<file path="src/rtl/mem_max_scanner.sv">
// mem_max_scanner: second data-memory master; scans len words for the signed max and its first index.
// Done in cycle len+1 after start (len+3 with MEM_MAX_SCANNER_WRITEBACK_EN, 1 when len=0); no backpressure, start ignored while busy.
module mem_max_scanner #(
  parameter int DATA_W = 32
) (
  input  logic              clk,
  input  logic              rst,
  input  logic              start,
  input  logic [DATA_W-1:0] base,
  input  logic [DATA_W-1:0] len,
  input  logic [DATA_W-1:0] res_addr,
  output logic              busy,
  output logic              done,
  output logic [DATA_W-1:0] max_value,
  output logic [DATA_W-1:0] max_index,
  output logic              MemRead,
  output logic              MemWrite,
  output logic [DATA_W-1:0] Address,
  output logic [DATA_W-1:0] WriteData,
  input  logic [DATA_W-1:0] ReadData
);

  localparam logic [DATA_W-1:0] ONE       = DATA_W'(1);
  localparam logic [DATA_W-1:0] EMPTY_MAX = {1'b1, {(DATA_W-1){1'b0}}};
  localparam logic [DATA_W-1:0] EMPTY_IDX = {DATA_W{1'b1}};

  typedef enum logic [2:0] {
    S_IDLE,
    S_SCAN,
    S_WB_MAX,
    S_WB_IDX,
    S_DONE
  } state_t;

  state_t            r_state;
  state_t            w_next;
  logic [DATA_W-1:0] r_base;
  logic [DATA_W-1:0] r_len;
  logic [DATA_W-1:0] r_i;
  logic [DATA_W-1:0] r_max_value;
  logic [DATA_W-1:0] r_max_index;
  logic              w_last;
  logic              w_take;

`ifdef MEM_MAX_SCANNER_WRITEBACK_EN
  logic [DATA_W-1:0] r_res_addr;
`else
  logic              w_unused_res_addr;
  assign w_unused_res_addr = ^res_addr;
`endif

  assign w_last    = (r_i == (r_len - ONE));
  // First word always seeds the running max; later words must be strictly larger so ties keep the lower index.
  assign w_take    = (r_i == '0) || ($signed(ReadData) > $signed(r_max_value));
  assign max_value = r_max_value;
  assign max_index = r_max_index;

  always_ff @(posedge clk) begin
    if (!rst) r_state <= S_IDLE;
    else      r_state <= w_next;
  end

  always_comb begin
    w_next    = r_state;
    busy      = 1'b0;
    done      = 1'b0;
    MemRead   = 1'b0;
    MemWrite  = 1'b0;
    Address   = '0;
    WriteData = '0;
    case (r_state)
      S_IDLE: begin
        if (start) w_next = (len == '0) ? S_DONE : S_SCAN;
      end
      S_SCAN: begin
        busy    = 1'b1;
        MemRead = 1'b1;
        Address = r_base + r_i;
        if (w_last) begin
`ifdef MEM_MAX_SCANNER_WRITEBACK_EN
          w_next = S_WB_MAX;
`else
          w_next = S_DONE;
`endif
        end
      end
`ifdef MEM_MAX_SCANNER_WRITEBACK_EN
      S_WB_MAX: begin
        busy      = 1'b1;
        MemWrite  = 1'b1;
        Address   = r_res_addr;
        WriteData = r_max_value;
        w_next    = S_WB_IDX;
      end
      S_WB_IDX: begin
        busy      = 1'b1;
        MemWrite  = 1'b1;
        Address   = r_res_addr + ONE;
        WriteData = r_max_index;
        w_next    = S_DONE;
      end
`endif
      S_DONE: begin
        busy   = 1'b1;
        done   = 1'b1;
        w_next = S_IDLE;
      end
      default: w_next = S_IDLE;
    endcase
  end

  always_ff @(posedge clk) begin
    if (!rst) begin
      r_base      <= '0;
      r_len       <= '0;
      r_i         <= '0;
      r_max_value <= '0;
      r_max_index <= '0;
`ifdef MEM_MAX_SCANNER_WRITEBACK_EN
      r_res_addr  <= '0;
`endif
    end else begin
      case (r_state)
        S_IDLE: begin
          if (start) begin
            r_base <= base;
            r_len  <= len;
            r_i    <= '0;
`ifdef MEM_MAX_SCANNER_WRITEBACK_EN
            r_res_addr <= res_addr;
`endif
            if (len == '0) begin
              r_max_value <= EMPTY_MAX;
              r_max_index <= EMPTY_IDX;
            end
          end
        end
        S_SCAN: begin
          if (w_take) begin
            r_max_value <= ReadData;
            r_max_index <= r_i;
          end
          r_i <= r_i + ONE;
        end
        default: ;
      endcase
    end
  end

endmodule

</file>
<file path="config.mk">
export PLATFORM = ihp-sg13g2
export DESIGN_NAME = mem_max_scanner
export DESIGN_NICKNAME = d
export VERILOG_FILES = /design/src/rtl/mem_max_scanner.sv
export SDC_FILE = /design/constraint.sdc
export NUM_CORES = 1
export LEC_CHECK = 0
export BUFFER_PORTS_ARGS = -buffer_cell sg13g2_buf_4
export CORE_MARGIN = 24
export CORE_UTILIZATION = 57
export DETAILED_ROUTE_END_ITERATION = 10
export PLACE_DENSITY = 0.79
export SLEW_MARGIN = 5
export SYNTH_ARGS = -nofsm -noshare
export SYNTH_HDL_FRONTEND = slang
export SYNTH_SLANG_ARGS = --single-unit
</file>
<file path="constraint.sdc">
create_clock -name clk -period 2.85 [get_ports clk]
set_clock_uncertainty 0.2 [all_clocks]
set_input_delay 0.57 -clock clk [delete_from_list [all_inputs] [get_ports clk]]
set_output_delay 0.57 -clock clk [all_outputs]
set_load 0.05 [all_outputs]
</file>
==> flow_summary.yaml, run 1 <==
status:
  status: "finished with violations"
  violations: "fanout limit, setup timing"
worst_setup_path:
  critPathTopFamily: "compound AO/OA/AOI/OAI gates"
  worstSetupPathType: "reg2out"
  rrSetupSlack_ns: 0.26
  path_buf_inv: 4
  required_ns: 2.08
  rr_startpoint: "r_len[1]$_SDFFE_PN0P_"
  arrival_ns: 2.62
  end_kind: "primary output"
  crit_start: "r_base[0]$_SDFFE_PN0P_"
  crit_fanout: 4
  slowest_delay_ns: 0.23
  crit_top_cell: "o21ai_1"
  slowest_stage: "a221oi_1"
  cp_cell_sequence: "a22oi_1, buf_1, o21ai_1, a21oi_1, a221oi_1, buf_2, a21oi_2, o21ai_1, a22oi_1, nor3_2, buf_2, and3_1, nor3_1, o21ai_1, mux2_1, buf_4"
  cp-start-kind: "flop"
route:
  routedWlPerCell_um: 25.8
  drc: 0
  viasPerCell: 5.95
  num_vias: 12397
  first_iter_violations: 890
  routed-wl-metal4_mm: 2.90
  routed_wl_mm: 53.8
  dr.pass1.iters: 5
  dr_wl_metal3_mm: 24.1
  metal2_length_mm: 26.8
  antenna_left: 0
die:
  die_h_um: 238
  die_w_um: 238
  core_um2: 35200
  rows: 49
  initial_core_util_pct: 58.7
  taps: 0
  design.die.area_um2: 56800
  io_pins: 263
timing:
  fmax_mhz: 295
  setup_viol_count_final: 23
  rsz0062_at_grt: "yes"
  worstMarginPinSlew_ns: 0.467
  max_slew_margin_pct: 81.4
  fin_ws_ns: -0.542
  finalMaxSlewViolations: 0
  fanout_violations: 1
  hold_viol: 0
  layout_min_cycle_time_ns: 3.39
  final.period_utilization_pct: 119
grt:
  grt_pass1_vias: 12135
  grt_pass1_wl_mm: 83.0
  grt_antenna_before_repair: 0
  grt_usage_pct: 12.3
  grt_max_degree: 17
  gr-total-overflow: 0
min_path:
  hold_class: "reg2reg"
  hold_start: "max_value[7]$_SDFFE_PN0P_"
layout:
  final_layout_size_suffix_gt1_share_pct: 16.6
  nFillCells: 1574
  diodes: 0
  final_nets: 2214
  fin_util_pct: 78.3
  design_area_um2: 27600
  area_growth_pct: 33.6
power_and_ir_drop:
  power.internal_w: 0.00535
  leakage_nw: 668
  pwr-share-clk_pct: 35.5
  pwr-share-comb_pct: 16.2
  seqPwrFrac_pct: 48.3
  p_switching_w: 0.00155
  ir_drop_v: 0.00442
  power.density_nw_per_um2: 250
  total_power_w: 0.00690
  p_sw_share_pct: 22.5
clock_network:
  tritoncts: "done"
  clk_pin_slew_ns: 0.03
  cts_sinks: 162
  cts.path.max_buffers: 3
  cts-root-buf: "buf_8"
  cts_buffers: 49
  clk_latency_ns: 0.37
  cts.htree.levels: 5
synth:
  postSynthAreaPerCell_um2: 13.4
  ys_seq_area_share_pct: 38.4
  ys_types: 39
  ys_seq_elements: 162
  netlist_area_um2: 20600
  ys_warn_count: 1
  ys.flop_type: "dfrbpq_1"
  synthCells: 1539
placed_design:
  post_dp_cell_area_um2: 25300
  gp_congestion: 0.588
  dpl.hpwl_mm: 42.6
  io_buffers: 197
flow_run:
  maxCapViolations: 0
-- power groups by stage --
stage,registers [W],logic (W),clock network (W)
floorplan,0.00345,0.000591,0
global placement,0.00335,0.00105,0
detailed placement,0.00336,0.00108,0
CTS,0.00333,0.00110,0.00245
global route,0.00334,0.00121,0.00257
finish,0.00333,0.00112,0.00245
-- synthesized netlist by cell type (2+ instances only) --
library cell | number | area share, %
nand3b_1 | 10 | 0.62
nand3_1 | 53 | 2.3
or3_1 | 6 | 0.37
xnor2_1 | 57 | 4.0
nor3_2 | 2 | 0.16
nand2b_1 | 29 | 1.3
xor2_1 | 39 | 2.7
and4_1 | 3 | 0.21
buf_4 | 4 | 0.28
mux2_1 | 7 | 0.62
nor4_1 | 30 | 1.6
or2_1 | 40 | 1.8
dfrbpq_1 | 162 | 38
a21o_1 | 14 | 0.86
nand4_1 | 22 | 1.2
buf_2 | 3 | 0.13
o21ai_1 | 176 | 7.7
and2_1 | 51 | 2.2
nor4_2 | 3 | 0.32
a221oi_1 | 12 | 0.84
nand2_1 | 121 | 4.3
nor2_1 | 122 | 4.3
a22oi_1 | 28 | 1.5
and3_1 | 8 | 0.49
or4_1 | 4 | 0.28
nor3_1 | 89 | 3.9
nor2b_1 | 29 | 1.3
buf_8 | 4 | 0.46
or2_2 | 3 | 0.16
buf_1 | 165 | 5.8
a21oi_1 | 189 | 8.3
inv_1 | 47 | 1.2
-- area by class of cell --
cell class / instances / area (um^2) / share of cell area (%)
Inverter: 47 / 256 / 0.928
Clock buffer: 49 / 1500 / 5.45
Multi-Input combinational cell: 1152 / 11200 / 40.7
Timing Repair Buffer: 476 / 5210 / 18.9
Sequential cell: 162 / 7940 / 28.8
Clock inverter: 2 / 10.9 / 0.0395
Tie cell: 195 / 1420 / 5.13
-- path summary, 6_finish.rpt --
path / to / depth (start not counted)
max reg2reg: r_state[0]$_SDFFE_PN0P_ / 12
min reg2reg: max_value[7]$_SDFFE_PN0P_ / 2
min: max_value[7]$_SDFFE_PN0P_ / 2
max: Address[30] / 16
-- layout by cell type, fill, tap and decap left out, drive strengths merged, types with 8 or more instances in the layout --
| cell | n |
|---|---|
| nor2b | 29 |
| buf | 525 |
| xnor2 | 57 |
| tiehi | 162 |
| a21oi | 190 |
| and2 | 51 |
| nor3 | 91 |
| dfrbpq | 162 |
| and3 | 8 |
| a22oi | 28 |
| nor4 | 33 |
| a221oi | 12 |
| nand3b | 10 |
| nand2 | 122 |
| nor2 | 122 |
| xor2 | 39 |
| inv | 49 |
| a21o | 14 |
| nand3 | 53 |
| nand4 | 22 |
| tielo | 33 |
| o21ai | 176 |
| nand2b | 30 |
| or2 | 43 |
-- state kept, by name, summed over array words and instances (netlist names) --
| register | cells |
|---|---|
| max_value | 32 |
| max_index | 32 |
| r_state | 2 |
| r_base | 32 |
| r_len | 32 |
| r_i | 32 |
-- cells by family (layout without fill, tap and decap cells) --
group           count (synthesis)  after routing  share of synthesized area [%]
compound gates                420            420                           19.3
xor+xnor                       96             96                           6.75
buf+inv                       223            574                           7.91
flops                         162            162                           38.4
mux                             7              7                          0.615
other cells                     2            195                         0.0703
simple gates                  629            629                           26.9
-- timing repair --
action	in CTS	in global routing
hold buffers	0	0
pin swaps	48	36
setup buffers	50	20
endpoints found under the setup margin	22	27
gates resized for setup	56	26
-- layer usage --
metal / up-vias / GRT usage [%] / share of wire, %
Metal5: - / 0 / 0.048
Metal4: 7 / 0.159 / 5.4
Metal3: 530 / 19.5 / 45
Metal2: 5582 / 30.7 / 50
Metal1: 6278 / - / -
-- worst min-delay path: stages, from the launching register on --
cell and delay (ns):
dfrbpq_1 0.18, nand3_1 0.04, a21oi_1 0.05
-- metrics by stage --
step	hold WS, ns	setup slack [ns]	TNS, ns	std cells
5_1_grt	0.134	-0.775	-13.21	2083
4_1_cts	0.117	-0.417	-4.50	2074
3_5_place_dp	0.110	-0.0701	-0.376	1979
6_report	0.115	-0.542	-7.19	2083
3_3_place_gp	0.108	0.00884	0	1979
2_1_floorplan	0.0931	0.0543	0	1732
Note: power is estimated with default switching activity, not from simulation.
==> run 2: changes to the inputs <==
--- a/config.mk
+++ b/config.mk
@@ -7,9 +7,9 @@
 export LEC_CHECK = 0
 export BUFFER_PORTS_ARGS = -buffer_cell sg13g2_buf_4
 export CORE_MARGIN = 24
-export CORE_UTILIZATION = 57
+export CORE_UTILIZATION = 40
 export DETAILED_ROUTE_END_ITERATION = 10
-export PLACE_DENSITY = 0.79
+export PLACE_DENSITY = 0.57
 export SLEW_MARGIN = 5
 export SYNTH_ARGS = -nofsm -noshare
 export SYNTH_HDL_FRONTEND = slang
==> flow_summary.yaml, run 2 (synthesis gave the netlist of run 1 again) <==
route:
  num_vias: 11747
  antenna_left: 0
  drc: 0
  viasPerCell: 5.67
  dr.pass1.iters: 4
  routed_wl_mm: 54.4
  routedWlPerCell_um: 26.2
  first_iter_violations: 587
die:
  core_um2: 50600
  die_h_um: 275
  initial_core_util_pct: 40.8
  die_w_um: 275
  rows: 59
  design.die.area_um2: 75700
  taps: 0
  io_pins: 263
grt:
  gr-total-overflow: 0
  grt_max_degree: 17
  grt_pass1_wl_mm: 83.2
  grt_usage_pct: 9.32
  grt_antenna_before_repair: 0
  grt_pass1_vias: 12141
clock_network:
  cts_buffers: 49
  cts.path.max_buffers: 3
  cts-root-buf: "buf_8"
  tritoncts: "done"
  clk_pin_slew_ns: 0.03
  cts_sinks: 162
  cts-hold-fix-buffers: 0
  cts.htree.levels: 5
  clk_latency_ns: 0.37
timing:
  rsz0062_at_grt: "yes"
  fmax_mhz: 305
  final.period_utilization_pct: 115
  max_slew_margin_pct: 84.2
  worstMarginPinSlew_ns: 0.396
  layout_min_cycle_time_ns: 3.28
  hold_viol: 0
  finalMaxSlewViolations: 0
  setup_viol_count_final: 21
  fin_ws_ns: -0.434
  hold-worst-slack_ns: 0.110
  fanout_violations: 1
min_path:
  hold_class: "reg2reg"
worst_setup_path:
  path_buf_inv: 3
  slowest_delay_ns: 0.21
  slowest_stage: "a221oi_1"
  crit_fanout: 4
  required_ns: 2.08
  cp-start-kind: "flop"
  cp_cell_sequence: "buf_1, a22oi_1, or3_1, a221oi_1, nor2_1, and3_1, o21ai_1, buf_1, nand4_1, nand4_1, and3_1, nor3_1, o21ai_1, mux2_1, buf_4"
  worstSetupPathType: "reg2out"
  arrival_ns: 2.51
  end_kind: "primary output"
  critPathTopFamily: "simple AND/OR/NAND/NOR gates"
flow_run:
  maxCapViolations: 0
power_and_ir_drop:
  power.density_nw_per_um2: 250
  ir_drop_v: 0.00582
  total_power_w: 0.00689
  leakage_nw: 1600
layout:
  final_layout_size_suffix_gt1_share_pct: 15.7
  diodes: 0
  mostFrequentLayoutCell: "buf_1"
  final_nets: 2204
  area_growth_pct: 33.4
  most-common-layout-cells: "buf_1, buf_4, a21oi_1, o21ai_1, tiehi"
status:
  status: "finished with violations"
  violations: "fanout limit, setup timing"
placed_design:
  io_buffers: 197
  gp_congestion: 0.555
  dpl.hpwl_mm: 44.7
## run 2: area by class of cell
type	instances	area (um^2)
inverter	47	256
multi-input combinational	1152	11200
timing repair buffer	466	5210
tie	195	1420
clock buffer	49	1500
fill	2989	23100
clock inverter	2	10.9
sequential	162	7940
## run 2: per-layer routing
layer | up-vias | track usage [%] | routed length, um
Metal2 | 5274 | 21.5 | 27300
Metal5 | - | 0 | 0
Metal3 | 221 | 16.0 | 25600
Metal1 | 6252 | - | -
Metal4 | 0 | 0.309 | 1450
## run 2: report_power, final
group          switching, W  internal [W]
combinational      0.000685      0.000432
sequential        0.0000766       0.00326
clock              0.000776       0.00167
## run 2: repair_timing
action	in CTS	in global routing
pin swaps	45	21
hold endpoints to repair	0	0
gates resized for setup	47	11
endpoints found under the setup margin	20	24
setup buffers	19	4
## run 2: worst paths after layout
kind | start | to | slack, ns | cells after the start
max | r_base[14]$_SDFFE_PN0P_ | Address[30] | -0.43 | 15
min | r_base[25]$_SDFFE_PN0P_ | r_base[25]$_SDFFE_PN0P_ | 0.11 | 2
max reg2reg | max_value[3]$_SDFFE_PN0P_ | max_value[4]$_SDFFE_PN0P_ | 0.24 | 15
min reg2reg | r_base[25]$_SDFFE_PN0P_ | r_base[25]$_SDFFE_PN0P_ | 0.11 | 2
## run 2: stage by stage
step | cells | instance area (um^2) | setup slack, ns | TNS (ns) | util (%)
floorplan | 1732 | 22100 | 0.0543 | 0 | -
global placement | 2001 | 25500 | -0.0339 | -0.0453 | 50.4
detailed placement | 2003 | 25500 | -0.168 | -2.19 | 50.4
CTS | 2070 | 27400 | -0.400 | -4.92 | 54.2
global route | 2073 | 27500 | -0.671 | -9.50 | 54.4
finish | 2073 | 27500 | -0.434 | -4.79 | 54.4
## run 2: tightest hold or removal path, cell delays in order, from the launching register on
cell and delay, ns:
dfrbpq_1 0.18, o21ai_1 0.04, a21oi_1 0.05
==> run 3: changes to the inputs <==
--- a/config.mk
+++ b/config.mk
@@ -5,11 +5,11 @@
 export SDC_FILE = /design/constraint.sdc
 export NUM_CORES = 1
 export LEC_CHECK = 0
-export BUFFER_PORTS_ARGS = -buffer_cell sg13g2_buf_4
 export CORE_MARGIN = 24
 export CORE_UTILIZATION = 40
 export DETAILED_ROUTE_END_ITERATION = 10
-export PLACE_DENSITY = 0.57
+export DONT_BUFFER_PORTS = 1
+export PLACE_DENSITY = 0.51
 export SLEW_MARGIN = 5
 export SYNTH_ARGS = -nofsm -noshare
 export SYNTH_HDL_FRONTEND = slang
==> flow_summary.yaml, run 3 (synthesis gave the netlist of run 1 again) <==
die:
  die_w_um: 275
  taps: 0
  rows: 59
  core_um2: 50600
  die_h_um: 275
  design.die.area_um2: 75700
  initial_core_util_pct: 40.8
  io_pins: 263
status:
  status: "finished with violations"
  violations: "fanout limit, setup timing"
flow_run:
  maxCapViolations: 0
clock_network:
  clk_pin_slew_ns: 0.03
  cts.htree.levels: 5
  cts.path.max_buffers: 3
  cts_buffers: 49
  cts-root-buf: "buf_8"
  clk_latency_ns: 0.38
  cts_sinks: 162
  tritoncts: "done"
timing:
  layout_min_cycle_time_ns: 3.21
  fin_ws_ns: -0.356
  fmax_mhz: 312
  final.period_utilization_pct: 112
  fanout_violations: 1
  hold_viol: 0
  setup_viol_count_final: 17
  finalMaxSlewViolations: 0
  rsz0062_at_grt: "yes"
  max_slew_margin_pct: 71.9
  hold-worst-slack_ns: 0.0854
  worstMarginPinSlew_ns: 0.705
grt:
  grt_usage_pct: 9.11
  gr-total-overflow: 0
  grt_max_degree: 17
  grt_pass1_wl_mm: 80.5
  grt_pass1_vias: 11449
  grt_antenna_before_repair: 0
worst_setup_path:
  cp-start-kind: "flop"
  arrival_ns: 2.44
  required_ns: 2.08
  worstSetupPathType: "reg2out"
  crit_fanout: 3
  end_kind: "primary output"
layout:
  area_growth_pct: 21.4
  diodes: 0
  mostFrequentLayoutCell: "buf_1"
  final_nets: 2037
  instances_no_fill: 1906
  most-common-layout-cells: "buf_1, a21oi_1, o21ai_1, tiehi, dfrbpq_1"
  final_layout_size_suffix_gt1_share_pct: 9.55
placed_design:
  io_buffers: 0
  dpl.hpwl_mm: 43.4
  gp_congestion: 0.547
  dp_cells: 1833
power_and_ir_drop:
  leakage_nw: 1700
  ir_drop_v: 0.00697
  total_power_w: 0.00674
  power.density_nw_per_um2: 269
route:
  routedWlPerCell_um: 27.9
  drc: 0
  first_iter_violations: 442
  dr.pass1.iters: 5
  routed_wl_mm: 53.3
  viasPerCell: 5.79
  num_vias: 11036
  antenna_left: 0
min_path:
  hold_class: "in2reg"
-- run 3: metrics by stage --
step	area (um^2)	TNS [ns]	utilization (%)	setup slack [ns]
finish	25100	-3.45	49.5	-0.356
global route	25100	-7.79	49.5	-0.557
CTS	25000	-4.47	49.4	-0.384
detailed placement	23100	-0.591	45.7	-0.124
global placement	23100	-0.443	45.7	-0.118
floorplan	22100	0	-	0.0543
-- run 3: final cells by class --
type / instances / area, um^2
multi-input cells: 1152 / 11200
repair buffers: 299 / 2680
clock buffers: 49 / 1500
fillers: 3113 / 25600
inverters: 47 / 256
flip-flops and latches: 162 / 7950
tie cells: 195 / 1420
clock inverters: 2 / 10.9
-- run 3: routing by layer --
metal	GRT usage, %	up-vias	wire length [um]
Metal2	20.7	4960	26500
Metal1	-	5916	-
Metal4	0.202	7	924
Metal5	0	-	24
Metal3	15.9	153	25800
-- run 3: power by group --
group	switching (W)	internal [W]	total, W
Combinational	0.000505	0.000290	0.000795
Clock	0.000810	0.00167	0.00248
Sequential	0.000210	0.00326	0.00347
Total	0.00152	0.00521	0.00674
-- run 3: final timing paths --
path,start,to,slack [ns],cells past startpoint
setup / recovery,r_i[0]$_SDFFE_PN0P_,Address[18],-0.36,17
hold / removal,rst,r_state[0]$_SDFFE_PN0P_,0.09,2
setup reg to reg,r_len[0]$_SDFFE_PN0P_,r_state[0]$_SDFFE_PN0P_,0.26,13
hold reg to reg,r_base[31]$_SDFFE_PN0P_,r_base[31]$_SDFFE_PN0P_,0.12,2
-- run 3: timing repair --
item                       4_1_cts  5_1_grt
pin swaps                       49       26
hold buffers                     0        0
resized for setup               51       17
setup buffers                   22        6
setup endpoints to repair       21       32
-- run 3: critical path: stages (launching register included) --
cell      delay, ns
dfrbpq_2       0.19
a22oi_1        0.08
o21ai_1        0.18
buf_2          0.13
a21o_1         0.11
a221oi_1       0.08
o21ai_1        0.10
buf_2          0.12
a21oi_2        0.06
o21ai_1        0.15
o21ai_1        0.13
buf_2          0.11
a21oi_2        0.07
a221oi_1       0.06
or4_1          0.21
o21ai_1        0.06
buf_2          0.11
buf_8          0.09
